[src/rtl/usart_rx_fifo.sv]
`timescale 1ns/1ps
// Receive buffer behind usart_rx. It takes one byte per available/acknowledge handshake
// and queues it with its framing-error flag in a first-word-fall-through FIFO.
module usart_rx_fifo #(
    parameter int DEPTH_LOG2 = 4
) (
    input  logic                  comm_clock,
    input  logic                  reset_n,
    input  logic [7:0]            rx_data,
    input  logic                  rx_available,
    input  logic                  rx_error,
    output logic                  rx_acknowledge,
    input  logic                  rd_strobe,
    output logic [7:0]            rd_data,
    output logic                  rd_error,
    output logic                  empty,
    output logic                  full,
    output logic [DEPTH_LOG2:0]   count,
    output logic                  overrun,
    input  logic                  clear,
    output logic                  fsm_state
);
    localparam int DEPTH = 1 << DEPTH_LOG2;
    localparam logic [DEPTH_LOG2:0] FULL_COUNT = (DEPTH_LOG2 + 1)'(DEPTH);

    typedef enum logic {IDLE = 1'b0, ACK = 1'b1} state_t;

    state_t                state;
    state_t                state_next;
    logic                  capture;
    logic                  pop;
    logic                  write;
    logic                  drop;
    logic [DEPTH_LOG2-1:0] wr_ptr;
    logic [DEPTH_LOG2-1:0] rd_ptr;
    logic [8:0]            mem [DEPTH];
    logic [8:0]            head;

    // Handshake: usart_rx raises rx_available with stable data; we capture on the
    // first IDLE edge, hold rx_acknowledge until rx_available falls, then return to IDLE.
    always_ff @(posedge comm_clock or negedge reset_n) begin
        if (!reset_n) state <= IDLE;
        else          state <= state_next;
    end

    always_comb begin
        state_next = state;
        capture    = 1'b0;
        case (state)
            IDLE: begin
                if (rx_available) begin
                    capture    = 1'b1;
                    state_next = ACK;
                end
            end
            ACK: begin
                if (!rx_available) state_next = IDLE;
            end
            default: state_next = IDLE;
        endcase
    end

    assign rx_acknowledge = (state == ACK);
    assign fsm_state      = (state == ACK);

    assign empty = (count == '0);
    assign full  = (count == FULL_COUNT);
    assign pop   = rd_strobe && !empty;
    // A pop on the same edge frees the slot, so a full FIFO can still accept.
    assign write = capture && (!full || pop);
    assign drop  = capture && full && !pop;

    always_ff @(posedge comm_clock or negedge reset_n) begin
        if (!reset_n) begin
            wr_ptr  <= '0;
            rd_ptr  <= '0;
            count   <= '0;
            overrun <= 1'b0;
        end else if (clear) begin
            wr_ptr  <= '0;
            rd_ptr  <= '0;
            count   <= '0;
            overrun <= 1'b0;
        end else begin
            if (write) wr_ptr <= wr_ptr + 1'b1;
            if (pop)   rd_ptr <= rd_ptr + 1'b1;
            if (write && !pop)      count <= count + 1'b1;
            else if (!write && pop) count <= count - 1'b1;
            if (drop) overrun <= 1'b1;
        end
    end

    always_ff @(posedge comm_clock) begin
        if (write && !clear) mem[wr_ptr] <= {rx_error, rx_data};
    end

    // Storage is unreset; mask the head while empty so outputs are defined.
    assign head     = mem[rd_ptr];
    assign rd_data  = empty ? 8'h00 : head[7:0];
    assign rd_error = empty ? 1'b0  : head[8];

endmodule

[config.mk]
export PLATFORM = asap7
export DESIGN_NAME = usart_rx_fifo
export DESIGN_NICKNAME = d
export VERILOG_FILES = /design/src/rtl/usart_rx_fifo.sv
export SDC_FILE = /design/constraint.sdc
export NUM_CORES = 1
export LEC_CHECK = 0
export ABC_AREA = 1
export BUFFER_PORTS_ARGS = -buffer_cell BUFx3_ASAP7_75t_R
export CAP_MARGIN = 30
export CORE_MARGIN = 0.75
export CORE_UTILIZATION = 37
export CORNER = BC
export DETAILED_ROUTE_END_ITERATION = 10
export PLACE_DENSITY = 0.63
export REMOVE_ABC_BUFFERS = 1
export SYNTH_ARGS = -nofsm -noshare
export SYNTH_HDL_FRONTEND = slang
export SYNTH_SLANG_ARGS = --single-unit
[constraint.sdc]
# times in ps, capacitances in fF
create_clock -name comm_clock -period 370 [get_ports comm_clock]
set_input_delay 92.5 -clock comm_clock [delete_from_list [all_inputs] [get_ports comm_clock]]
set_output_delay 92.5 -clock comm_clock [all_outputs]
set_load 1 [all_outputs]
[asap7_excerpts/config.mk]
# Excerpt of asap7/config.mk
# A value set with ?= is a default, which the design's own settings replace.
export DONT_USE_CELLS          = *x1p*_ASAP7* *xp*_ASAP7*
export DONT_USE_CELLS          += SDF* ICG*
export IO_PLACER_H             ?= M4
export IO_PLACER_V             ?= M5
export PLACE_DENSITY ?= 0.60
export MIN_ROUTING_LAYER       ?= M2
export MIN_CLK_ROUTING_LAYER   ?= M4
export MAX_ROUTING_LAYER       ?= M7
[asap7_excerpts/tech.lef]
# Excerpt of asap7/lef/asap7_tech_1x_201209.lef
LAYER M2
  TYPE ROUTING ;
  DIRECTION HORIZONTAL ;
  WIDTH 0.018 ;
  PITCH 0.045 0.036 ;
END M2
LAYER M3
  TYPE ROUTING ;
  DIRECTION VERTICAL ;
  PITCH 0.036 ;
  WIDTH 0.018 ;
END M3
LAYER M4
  TYPE ROUTING ;
  DIRECTION HORIZONTAL ;
  PITCH 0.048 ;
  WIDTH 0.024 ;
END M4
LAYER M5
  TYPE ROUTING ;
  DIRECTION VERTICAL ;
  PITCH 0.048 ;
  WIDTH 0.024 ;
END M5
LAYER M6
  TYPE ROUTING ;
  DIRECTION HORIZONTAL ;
  PITCH 0.064 ;
  WIDTH 0.032 ;
END M6
LAYER M7
  TYPE ROUTING ;
  DIRECTION VERTICAL ;
  PITCH 0.064 ;
  WIDTH 0.032 ;
  TYPE ROUTING ;
  DIRECTION VERTICAL ;
END M7
# Excerpt of asap7/lef/asap7sc7p5t_28_R_1x_220121a.lef
SITE asap7sc7p5t
  CLASS CORE ;
  SIZE 0.054 BY 0.270 ;
END asap7sc7p5t
[asap7_excerpts/setRC.tcl]
# Excerpt of asap7/setRC.tcl
# Resistance in kohm and capacitance in fF, per um of wire. Final timing uses extracted values instead.
set_layer_rc -layer M2 -resistance 4.62311E-02 -capacitance 1.84542E-01
set_layer_rc -layer M3 -resistance 3.63251E-02 -capacitance 1.53955E-01
set_layer_rc -layer M4 -resistance 2.03083E-02 -capacitance 1.89434E-01
set_layer_rc -layer M5 -resistance 1.93005E-02 -capacitance 1.71593E-01
set_layer_rc -layer M6 -resistance 1.18619E-02 -capacitance 1.76146E-01
set_layer_rc -layer M7 -resistance 1.25311E-02 -capacitance 1.47030E-01
set_wire_rc -signal -resistance 3.23151E-02 -capacitance 1.73323E-01
set_wire_rc -clock -resistance 5.13971E-02 -capacitance 1.44549E-01
[asap7_excerpts/cells.lib]
/* An excerpt, not the whole library; the values are those that the flow read. Cells: for some kinds
   of gate, the type with the most instances after synthesis of the first run. Some cells of the
   worst setup path after synthesis of the first run are included. Delay tables are given for some
   arcs of that path. Of an arc's conditions, only those that set its delay on the path are kept.
   Units and nominal conditions, the same in each file, are given once. Everything else is left out.
   */
/* asap7/lib/NLDM/asap7sc7p5t_AO_RVT_FF_nldm_211120.lib.gz */
library (asap7sc7p5t_AO_RVT_FF_nldm_211120) {
  delay_model : table_lookup;
  capacitive_load_unit (1,ff);
  leakage_power_unit : "1pW";
  time_unit : "1ps";
  voltage_unit : "1V";
  nom_temperature : 0;
  nom_voltage : 0.77;
  operating_conditions (PVT_0P77V_0C) {
    process : 1;
    temperature : 0;
    voltage : 0.77;
  }
  cell (AO21x1_ASAP7_75t_R) {
    area : 0.08748;
    leakage_power () {
      value : 82.0151;
    }
    pin (Y) {
      direction : output;
      function : "(A1 * A2) + (B)";
    }
    pin (A1) {
      direction : input;
      capacitance : 0.620008;
    }
    pin (A2) {
      direction : input;
      capacitance : 0.634173;
    }
    pin (B) {
      direction : input;
      capacitance : 0.634463;
    }
  }
}
/* asap7/lib/NLDM/asap7sc7p5t_INVBUF_RVT_FF_nldm_220122.lib.gz */
library (asap7sc7p5t_INVBUF_RVT_FF_nldm_211120) {
  cell (INVx1_ASAP7_75t_R) {
    area : 0.04374;
    leakage_power () {
      value : 32.6162;
    }
    pin (Y) {
      direction : output;
      function : "!A";
    }
    pin (A) {
      direction : input;
      capacitance : 0.683716;
    }
  }
}
/* asap7/lib/NLDM/asap7sc7p5t_OA_RVT_FF_nldm_211120.lib.gz */
library (asap7sc7p5t_OA_RVT_FF_nldm_211120) {
  lu_table_template (delay_template_7x7_x1) {
    variable_1 : input_net_transition;
    variable_2 : total_output_net_capacitance;
  }
  cell (OAI21x1_ASAP7_75t_R) {
    area : 0.11664;
    leakage_power () {
      value : 91.5746;
    }
    pin (Y) {
      direction : output;
      function : "(!A1 * !A2) + (!B)";
    }
    pin (A1) {
      direction : input;
      capacitance : 1.23921;
    }
    pin (A2) {
      direction : input;
      capacitance : 1.07892;
    }
    pin (B) {
      direction : input;
      capacitance : 1.37889;
    }
  }
  cell (OAI22x1_ASAP7_75t_R) {
    area : 0.1458;
    pin (Y) {
      direction : output;
      function : "(!A1 * !A2) + (!B1 * !B2)";
      timing () {
        related_pin : "A2";
        timing_sense : negative_unate;
        timing_type : combinational;
        when : "(!A1 * B1 * !B2)";
        cell_rise (delay_template_7x7_x1) {
          index_1 ("5, 10, 20, 40, 80, 160, 320");
          index_2 ("0.72, 1.44, 2.88, 5.76, 11.52, 23.04, 46.08");
          values ( \
            "7.37421, 9.38994, 13.2376, 20.7513, 35.47, 64.6304, 122.882", \
            "8.87031, 10.8412, 14.685, 22.2502, 36.9706, 66.1247, 124.354", \
            "11.1002, 13.6362, 17.8157, 25.283, 40.0352, 69.1907, 127.429", \
            "14.253, 17.5424, 22.951, 31.5837, 46.4873, 75.6127, 133.583", \
            "18.7911, 22.9793, 29.9468, 41.3655, 59.1375, 88.2907, 146.204", \
            "25.7618, 30.9559, 39.7379, 54.5171, 77.4222, 113.722, 172.232", \
            "36.1293, 42.7219, 54.0569, 72.8245, 103.007, 149.811, 223.638" \
          );
        }
      }
    }
    pin (A1) {
      direction : input;
      capacitance : 1.19764;
    }
    pin (A2) {
      direction : input;
      capacitance : 1.33519;
    }
    pin (B1) {
      direction : input;
      capacitance : 1.10439;
    }
    pin (B2) {
      direction : input;
      capacitance : 1.24926;
    }
  }
}
/* asap7/lib/NLDM/asap7sc7p5t_SIMPLE_RVT_FF_nldm_211120.lib.gz */
library (asap7sc7p5t_SIMPLE_RVT_FF_nldm_250407) {
  lu_table_template (delay_template_7x7) {
    variable_1 : input_net_transition;
    variable_2 : total_output_net_capacitance;
  }
  cell (NAND2x1_ASAP7_75t_R) {
    area : 0.08748;
    cell_leakage_power : 73.0228;
    leakage_power () {
      value : 73.0228;
    }
    pin (Y) {
      direction : output;
      function : "(!A) + (!B)";
    }
    pin (A) {
      direction : input;
      capacitance : 1.07898;
    }
    pin (B) {
      direction : input;
      capacitance : 1.08055;
    }
  }
  cell (NAND2x2_ASAP7_75t_R) {
    area : 0.1458;
    pin (Y) {
      direction : output;
      function : "(!A) + (!B)";
      timing () {
        related_pin : "A";
        timing_sense : negative_unate;
        timing_type : combinational;
        cell_rise (delay_template_7x7) {
          index_1 ("5, 10, 20, 40, 80, 160, 320");
          index_2 ("1.44, 2.88, 5.76, 11.52, 23.04, 46.08, 92.16");
          values ( \
            "7.70223, 9.71987, 13.6363, 21.3366, 36.6264, 67.135, 128.084", \
            "9.34862, 11.3785, 15.3199, 23.0438, 38.3531, 68.8662, 129.848", \
            "12.2252, 14.6549, 18.7669, 26.515, 41.8539, 72.3806, 133.367", \
            "16.3774, 19.5022, 24.8643, 33.517, 48.88, 79.4439, 140.475", \
            "22.4811, 26.5498, 33.5988, 44.9362, 62.9085, 93.5507, 154.657", \
            "31.7285, 37.1278, 46.3945, 61.2255, 84.9883, 121.485, 183.076", \
            "46.8582, 53.7978, 65.5195, 85.1937, 116.415, 164.683, 238.864" \
          );
        }
      }
    }
    pin (A) {
      direction : input;
      capacitance : 2.09909;
    }
    pin (B) {
      direction : input;
      capacitance : 2.22176;
    }
  }
}
/* asap7/lib/NLDM/asap7sc7p5t_SEQ_RVT_FF_nldm_220123.lib */
library (asap7sc7p5t_SEQ_RVT_FF_nldm_220123) {
  cell (DFFHQNx1_ASAP7_75t_R) {
    area : 0.2916;
    leakage_power () {
      value : 150.698;
    }
    pin (QN) {
      direction : output;
      function : "IQN";
    }
    pin (CLK) {
      direction : input;
      capacitance : 0.52201;
    }
    pin (D) {
      direction : input;
      capacitance : 0.62135;
    }
    ff (IQN,IQNN) {
      clocked_on : "CLK";
      next_state : "!D";
    }
  }
}
* Use of the excerpt's cells after synthesis of the first run *
instances and area
  library cell                   count  area of all instances (um2)
  AO21x1                         228    19.945
  DFFHQNx1                       144    41.990
  OAI21x1                        113    13.180
  NAND2x1                        100    8.748
  INVx1                          81     3.543
  NAND2x2                        14     2.041
  OAI22x1                        2      0.292
  types not in the excerpt (18)  287    30.531
  all cells                      969    120.270

* Worst setup path after synthesis of the first run, arc by arc *
No wires, ideal clock.

start of the path
  path type = input-to-reg
  arrival at the input port = 92.5 ps

arcs
  library cell  timing arc  transitions   input transition (ps)  fanout  load (fF)  arc delay (ps)
  INVx1         A to Y      rise to fall  0.0                    4       3.69       10.0
  AOI21x1       B to Y      fall to rise  18.9                   4       4.21       21.0
  INVx2         A to Y      rise to fall  32.2                   5       6.19       17.3
  NAND2x2       A to Y      fall to rise  21.9                   4       5.47       18.9
  FAx1          CI to CON   rise to fall  27.0                   2       2.34       24.2
  FAx1          CI to CON   fall to rise  34.2                   1       1.08       23.8
  XOR2x2        B to Y      rise to rise  34.0                   1       1.08       30.8
  XOR2x2        B to Y      rise to fall  8.4                    1       1.33       19.8
  OAI22x1       A2 to Y     fall to rise  8.6                    1       0.62       8.2

end of the path
  arrival time = 266.4 ps
  required time = 354.4 ps
  slack = 87.9 ps

==> results.toml, run 1 <==
[run_status]
status = "complete, but fails checks"
violations = "negative setup slack"

[timing]
fin_ws_ps = -4.183
worst_slew_pin_slew_ps = 151.3
relSlewSlack_pct = 52.71
finClkSkew_ps = 3.808
finalCritPeriodShare_pct = 101.1
rsz0062_at_grt = "no"
drv_slew = 0
whs_ps = 27.81
finalSetupViolations = 8
fmax_ghz = 2.672
finalHoldViolations = 0
timing.final.crit_period_ps = 374.2

[setup_path]
rr_endpoint = "count[3]"
worstPathArrival_ps = 282
r2r_cells = 10
setup.worst_path.end_class = "output pin"
reg2reg_slack_ps = 78
required_ps = 278
cp-start-kind = "flip-flop"
r2r_start = "count[2]"
cp_max_fo = 66
crit_type = "flip-flop to output pin"

[yosys]
syn_inst = 969
ys_ff_latch = 159
netlist_area_um2 = 120.3
ys_seq_area_share_pct = 39.64
synth_cell_types = 25
synth_area_per_cell_um2 = 0.1241
yosysWarnings = 1

[floorplan]
initial_utilization_pct = 37.53
io_pins = 33
die-area_um2 = 381.4
die_w_um = 19.53
coreArea_um2 = 320.4
rows = 66
chipHeight_um = 19.53

[cells_and_area]
drive_gt1_share_pct = 15.52
final_cell_mix = "AO21x1, DFFHQNx1, OAI21x1"
area_growth_syn_to_layout_pct = 9.371
num-nets-final = 995
final_common_cell = "AO21x1"
fin_cells = 1124
antenna_cells = 0

[hold_path]
min_from = "rx_available"
hp-class = "input pin to flip-flop"
min_to = "fsm_state"
whs_path_depth = 1

[clock_tree]
cts_buffer_depth = 2
htree_levels = 4
cts_tree = "done"
clkTransAtPathRegs_ps = 13
cts_buffers = 17
cts_root_buffer = "BUFx4"
clock-sinks = 159
clk_latency_ps = 63
hold_buffers = 0

[power_and_ir_drop]
p_leak_nw = 83.45
peakVddDrop_v = 0.004603
powerDensity_nw_per_um2 = 17730

[placement]
place_inst = 1092
dp.final_hpwl_mm = 1.538
io_buffers = 32
gp_congestion = 0.5327

[grt]
grt_pass1_vias = 7242
track_usage_pct = 7.722
grt_max_degree = 67
grt_pass1_wl_mm = 3.782
overflow = 0

[flow_run]
maxCapViolations = 0

[detailed_routing]
vias_per_cell = 7.191
vias = 8083
dr.pass1.iters = 3
antenna_left = 0
wl_per_cell_um = 2.133
detail_route.iter0.violations = 176
routed_wl_mm = 2.398
drc = 0
-- worst max-delay path, cell delays in order, from the launching register on --
cell and delay [ps]:
DFFASRHQNx1 47, BUFx8 30, NOR2x1 17, AO21x1 21, NAND2x1 9, AO21x1 15, AO21x1 18, AOI21x1 10
BUFx3 16
-- cell type report --
type	count	area, µm²
flip-flops and latches	159	47.68
clock inverters	10	2.595
tie cells	15	0.6561
repair buffers	54	4.986
fillers	1562	188.9
inverters	83	3.689
clock buffers	22	5.190
multi-input cells	649	62.90
well taps	132	3.849
-- routing by layer --
metal,vias to the layer above,routed length (µm),global-route usage (%)
M7,-,0,0
M4,52,138,1.597
M2,4471,1010,18.06
M6,0,0,0
M3,340,1205,16.04
M5,0,44,1.708
M1,3220,-,-
-- cells by family after synthesis --
| logic type | after synthesis | share of synthesized area [%] |
|---|---|---|
| adder cells (fa/ha/maj) | 2 | 0.3394 |
| flip-flops | 159 | 39.64 |
| AND/OR/NAND/NOR | 246 | 18.94 |
| XOR/XNOR | 3 | 0.4000 |
| other | 1 | 0.03637 |
| AO/OA/AOI/OAI | 398 | 32.62 |
| buffers and inverters | 160 | 8.025 |
-- state kept, by name, summed over array words and instances (netlist names) --
name and flops:
rd_ptr 4, overrun 1, wr_ptr 4, mem 144, fsm_state 1, count 5
-- metrics by stage --
stage	setup TNS [ps]	power, mW	worst slack (ps)	instance area, µm²	util, %
3_3_place_gp	0	1.597	64.82	123.7	38.59
4_1_cts	0	2.337	5.422	131.4	41.02
2_1_floorplan	-3225	1.486	-277.3	114.9	-
3_5_place_dp	0	1.599	61.48	123.7	38.59
6_report	-17.48	2.332	-4.183	131.5	41.05
5_1_grt	0	2.394	0.5010	131.5	41.05
-- worst max-delay path by stage --
stage                         start          to  slack [ps]  cells after the start
after detailed placement  rd_strobe  mem[11][3]          61                      8
after CTS                 rd_ptr[1]  rd_data[7]           5                      8
after global placement    rd_strobe  mem[11][3]          65                      8
final                     rd_ptr[0]  rd_data[0]          -4                      8
after global routing      rd_ptr[0]  rd_data[7]         0.5                      8
after floorplan           rd_ptr[0]  rd_data[0]        -277                      6
-- what timing repair did --
| action | 4_1_cts | 5_1_grt |
|---|---|---|
| endpoints found under the setup margin | 0 | 7 |
| setup buffers | 0 | 0 |
| endpoints found under the hold margin | 0 | 0 |
| resized for setup | 0 | 4 |
-- Yosys cell counts, drive strengths merged --
library cell  instances  area, µm²
NOR2                 75      6.619
DFFASRHQN            15      5.686
INV                  83      3.660
AOI21                12      1.400
DFFHQN              144      41.99
OAI22                 2     0.2916
FA                    2     0.4082
AO32                  2     0.2333
NAND3                 1     0.1604
NAND2               114      10.79
TIEHI                 1    0.04374
AND3                 43      3.762
NOR3                  1     0.2916
OAI21               113      13.18
OA21                 41      4.184
AND2                  5     0.4374
XOR2                  3     0.4811
OR4                   7     0.7144
BUF                  77      5.992
AO21                228      19.95
-- power breakdown --
group          internal [mW]  switching, mW
combinational          0.347          0.392
clock                  0.433          0.320
sequential             0.780         0.0587
Power figures use the tool's default switching activity.
==> run 2, diff against run 1 <==
--- a/config.mk
+++ b/config.mk
@@ -9,10 +9,12 @@
 export BUFFER_PORTS_ARGS = -buffer_cell BUFx3_ASAP7_75t_R
 export CAP_MARGIN = 30
 export CORE_MARGIN = 0.75
-export CORE_UTILIZATION = 37
+export CORE_UTILIZATION = 30
 export CORNER = BC
 export DETAILED_ROUTE_END_ITERATION = 10
-export PLACE_DENSITY = 0.63
+export GPL_ROUTABILITY_DRIVEN = 0
+export PLACE_DENSITY = 0.55
+export RECOVER_POWER = 50
 export REMOVE_ABC_BUFFERS = 1
 export SYNTH_ARGS = -nofsm -noshare
 export SYNTH_HDL_FRONTEND = slang
==> results.toml, run 2 (synthesis results as in run 1) <==
[run_status]
status = "finished clean"

[detailed_routing]
wl_per_cell_um = 2.482
antenna_left = 0
dr.pass1.iters = 6
drc = 0
detail_route.iter0.violations = 156
routed_wl_mm = 2.857
vias_per_cell = 7.320
vias = 8425

[cells_and_area]
final_common_cell = "AO21x1"
drive_gt1_share_pct = 16.42
largest_reg_flops = 144
area_growth_syn_to_layout_pct = 10.86
antenna_cells = 0
num-nets-final = 1008
reg_top3 = "mem x144, count x5"
final_cell_mix = "AO21x1, DFFHQNx1, OAI21x1"
top_register = "mem"

[setup_path]
path_cells = "BUFx3 -> BUFx10 -> NOR2x1 -> AO21x1 -> NAND2x1 -> AO21x1 -> AO21x1 -> AOI21x1 -> BUFx3"
required_ps = 278
cp-start-kind = "flip-flop"
setup.worst_path.end_class = "output pin"
slowest_delay_ps = 60
crit_type = "flip-flop to output pin"
cpMaxStageDelayCell = "DFFASRHQNx1"
cp_max_fo = 25
worstPathArrival_ps = 269
crit_top_cell = "AO21x1"

[floorplan]
rows = 73
die_w_um = 21.52
chipHeight_um = 21.52
coreArea_um2 = 393.8
die-area_um2 = 463.2
initial_utilization_pct = 30.54
io_pins = 33

[timing]
timing.final.crit_period_ps = 361.8
finClkSkew_ps = 3.315
final.setup.tns_ps = 0
rsz0062_at_grt = "yes"
drv_slew = 0
worst_slew_pin_slew_ps = 165.1
fmax_ghz = 2.764
finalCritPeriodShare_pct = 97.79
finalHoldViolations = 0
relSlewSlack_pct = 48.40
finalSetupViolations = 0

[clock_tree]
cts_tree = "done"
cts_root_buffer = "BUFx4"
hold_buffers = 0
htree_levels = 4
cts_buffers = 17
clock-sinks = 159
clk_latency_ps = 64
cts_buffer_depth = 2
clkTransAtPathRegs_ps = 13

[power_and_ir_drop]
powerDensity_nw_per_um2 = 17520
fin_total_pwr_mw = 2.336
peakVddDrop_v = 0.004280
p_leak_nw = 84.77

[hold_path]
hp-class = "input pin to flip-flop"

[placement]
io_buffers = 32
dp.final_hpwl_mm = 1.769

[grt]
overflow = 0
track_usage_pct = 7.443
grt_pass1_vias = 7413
grt_max_degree = 53
grt_pass1_wl_mm = 4.260

[flow_run]
maxCapViolations = 0
-- run 2: cell count changes in the layout (fill, tap and decap cells not counted), moves of 2 or more --
cell,delta
NAND2x2,-2
BUFx6f,+2
INVx2,-2
CKINVDCx6p67,-2
CKINVDCx8,+3
NAND2x1,+2
BUFx4,+2
BUFx3,+2
BUFx10,+3
BUFx2,+2
-- run 2: path summary, 6_finish.rpt --
check                           cells after the start  slack, ps         start    endpoint
worst max-delay path                                9          8     rd_ptr[0]  rd_data[4]
worst min-delay path                                1         28  rx_available   fsm_state
worst max register to register                     10         59      count[2]    count[3]
worst min register to register                      2         43     mem[8][6]   mem[8][6]
max in group asynchronous                           1        319       reset_n   rd_ptr[1]
min in group asynchronous                           1         33       reset_n   fsm_state
-- run 2: power breakdown --
part / total (mW) / leakage, nW / internal (mW) / switching, mW
clock: 0.716 / 5.90 / 0.401 / 0.315
sequential: 0.841 / 21.8 / 0.781 / 0.0601
combinational: 0.779 / 57.1 / 0.370 / 0.409
total: 2.34 / 84.8 / 1.55 / 0.785
-- run 2: area by class of cell --
type | instances | area, µm²
clock buffers | 21 | 4.797
clock inverters | 11 | 2.741
fillers | 1882 | 260.5
inverters | 83 | 3.703
multi-input cells | 649 | 62.84
flip-flops and latches | 159 | 47.68
well taps | 146 | 4.257
tie cells | 15 | 0.6561
repair buffers | 67 | 6.663
-- run 2: what timing repair did --
action / in CTS / in global routing
cloned: 1 / 4
resized for setup: 2 / 16
setup endpoints to repair: 9 / 9
pin swaps: 0 / 2
setup buffers: 1 / 4
-- run 2: per-stage QoR --
| stage | hold slack (ps) | util [%] | cells | cell area [µm²] | setup WS (ps) |
|---|---|---|---|---|---|
| global route | 24.08 | 33.86 | 1151 | 133.3 | -1.700 |
| floorplan | 41.59 | - | 906 | 114.9 | -277.3 |
| global placement | 42.43 | 31.67 | 1110 | 124.7 | 60.99 |
| CTS | 23.37 | 33.64 | 1144 | 132.5 | 2.158 |
| detailed placement | 42.70 | 31.67 | 1110 | 124.7 | 57.40 |
| finish | 28.06 | 33.86 | 1151 | 133.3 | 8.193 |
-- run 2: critical path: cells and delay by family (launching register included) --
kind                   cells  cell delay (ps)
DFF                        1               60
and+or+nand+nor            2               23
buffers and inverters      3               56
AOI/OAI and AO/OA          4               57
-- run 2: layer usage --
layer  share of wire [%]  wire, µm  track usage (%)  vias to the layer above
M1                     -         -                -                     3246
M2                    43      1218            18.33                     4711
M3                    49      1393            14.70                      403
M4                   6.3       181            1.293                       60
M5                   2.1        61            1.904                        5
M6                  0.11         3                0                        0
M7                     0         0                0                        -
==> run 3, diff against run 2 <==
==> constraint.sdc (replaced) <==
# times in ps, capacitances in fF
create_clock -name comm_clock -period 370 [get_ports comm_clock]
set_input_delay 37 -clock comm_clock [delete_from_list [all_inputs] [get_ports comm_clock]]
set_output_delay 37 -clock comm_clock [all_outputs]
set_load 1 [all_outputs]
==> results.toml, run 3 (synthesis results as in run 1) <==
[setup_path]
cp_num_cells = 7
path_cells = "BUFx6f -> AO21x1 -> AO21x1 -> AO21x1 -> AO21x1 -> AOI21x1 -> BUFx3"
worstPathArrival_ps = 326
setup.worst_path.end_class = "output pin"
r2r_start = "count[2]"
crit_end = "rd_data[7]"
cp_max_fo = 101
crit_top_cell = "AO21x1"
cpMaxStageDelayCell = "DFFASRHQNx1"
r2r_cells = 10
critical_path.top_delay_family = "compound AO/OA/AOI/OAI gates"
startpoint = "rd_ptr[0]"
slowest_delay_ps = 45
rr_endpoint = "count[3]"
cp-start-kind = "flip-flop"
crit_type = "flip-flop to output pin"
reg2reg_slack_ps = 52
critPathBufInv = 2
required_ps = 333

[grt]
overflow = 0
grt_pass1_vias = 7208
grt_max_degree = 102
track_usage_pct = 7.135
grt_pass1_wl_mm = 4.098

[power_and_ir_drop]
peakVddDrop_v = 0.004203
powerDensity_nw_per_um2 = 17500
p_leak_nw = 81.55

[placement]
place_inst = 1102
dp.final_hpwl_mm = 1.721
io_buffers = 32

[detailed_routing]
vias_per_cell = 7.176
wl_m4_um = 136
wl_per_cell_um = 2.344
detail_route.iter0.violations = 154
dr.pass1.iters = 4
vias = 8188
m3_length_mm = 1.266
drt-m2-wl_mm = 1.223
routed_wl_mm = 2.675
drc = 0
antenna_left = 0

[hold_path]
hp-class = "input pin to flip-flop"

[timing]
finClkSkew_ps = 4.116
rsz0062_at_grt = "no"
drv_slew = 0
fmax_ghz = 2.757
relSlewSlack_pct = 25.53
timing.final.crit_period_ps = 362.7
finalHoldViolations = 0
finalSetupViolations = 0
finalCritPeriodShare_pct = 98.02
worst_slew_pin_slew_ps = 238.3

[clock_tree]
clkTransAtPathRegs_ps = 13
clock-sinks = 159
cts_tree = "done"
cts_buffers = 17
ctsResizeCount = 0
cts_buffer_depth = 2
clk_latency_ps = 64
cts_root_buffer = "BUFx4"
post-cts-setup-buffers = 0
htree_levels = 4

[floorplan]
rows = 73
die-area_um2 = 463.2
io_pins = 33
chipHeight_um = 21.52
initial_utilization_pct = 30.54
coreArea_um2 = 393.8
die_w_um = 21.52

[cells_and_area]
final_cell_mix = "AO21x1, DFFHQNx1, OAI21x1"
top_register = "mem"
final_common_cell = "AO21x1"
antenna_cells = 0
nFillCells = 1888
largest_reg_flops = 144
fin_cells = 1141
reg_top3 = "mem x144, count x5"
area_growth_syn_to_layout_pct = 8.147
fin_util_pct = 33.03
multi_input_area_um2 = 62.55
drive_gt1_share_pct = 14.97
regArea_um2 = 47.68
num-nets-final = 998

[flow_run]
maxCapViolations = 0

[run_status]
status = "finished clean"
run 3: cell types whose count changed in the layout (fill, tap and decap cells not counted), moves of 2 or more:
cell       previous run  this run
BUFx10               19        16
CKINVDCx8             4         0
NAND2x1             102       106
BUFx2                 3        22
BUFx3                52        33
BUFx6f                5         3
BUFx12                1         3
INVx5                 1         5
NAND2x2              12         8
INVx3                 2         0
BUFx4                 3         1
run 3: routing by layer:
layer	global-route usage (%)	part of all wire, %	up-vias
M3	13.62	47	302
M4	1.327	5.1	46
M7	0	0	-
M1	-	-	3226
M2	18.14	46	4614
M5	1.764	1.8	0
M6	0	0	0
run 3: repair_timing:
item,CTS,global route
hold endpoints to repair,19,0
hold buffers,7,0
setup endpoints to repair,0,0
run 3: layout make-up:
type | instances | area share (%)
Clock inverter | 9 | 1.087
Inverter | 83 | 2.802
Multi-Input combinational cell | 649 | 48.09
Timing Repair Buffer | 57 | 3.733
Tap cell | 146 | 3.273
Sequential cell | 159 | 36.66
Tie cell | 15 | 0.5044
Clock buffer | 23 | 3.856
run 3: through the flow:
step	hold slack [ps]	total power [mW]	setup WS, ps	instance area (µm²)	TNS, ps
finish	4.348	2.277	7.338	130.1	0
detailed placement	38.08	1.609	82.13	123.7	0
floorplan	20.10	1.486	-221.8	114.9	-2726
global placement	38.14	1.607	84.83	123.7	0
CTS	0.9464	2.298	39.01	130.7	0
global route	2.117	2.346	0.7351	130.1	0
run 3: worst min path at each step:
stage,slack [ps],start,endpoint,depth (start not counted)
floorplan,20,reset_n,count[0],0
global placement,38,rx_available,fsm_state,1
detailed placement,38,rx_available,fsm_state,1
CTS,0.9,clear,rd_ptr[3],4
global route,2,clear,rd_ptr[3],4
finish,4,clear,rd_ptr[3],4
run 3: worst reg2reg max path, stage delays in order (launching register included):
cell and delay (ps):
DFFASRHQNx1 57, NAND2x1 32, NOR2x1 23, AOI21x1 21, INVx1 25, NAND2x1 32, FAx1 30, FAx1 25
XOR2x2 31, XOR2x2 20, OAI22x1 9
run 3: power breakdown:
group | internal [mW] | total, mW | switching (mW)
clock | 0.405 | 0.697 | 0.292
combinational | 0.349 | 0.741 | 0.393
sequential | 0.781 | 0.838 | 0.0575
total | 1.53 | 2.28 | 0.742
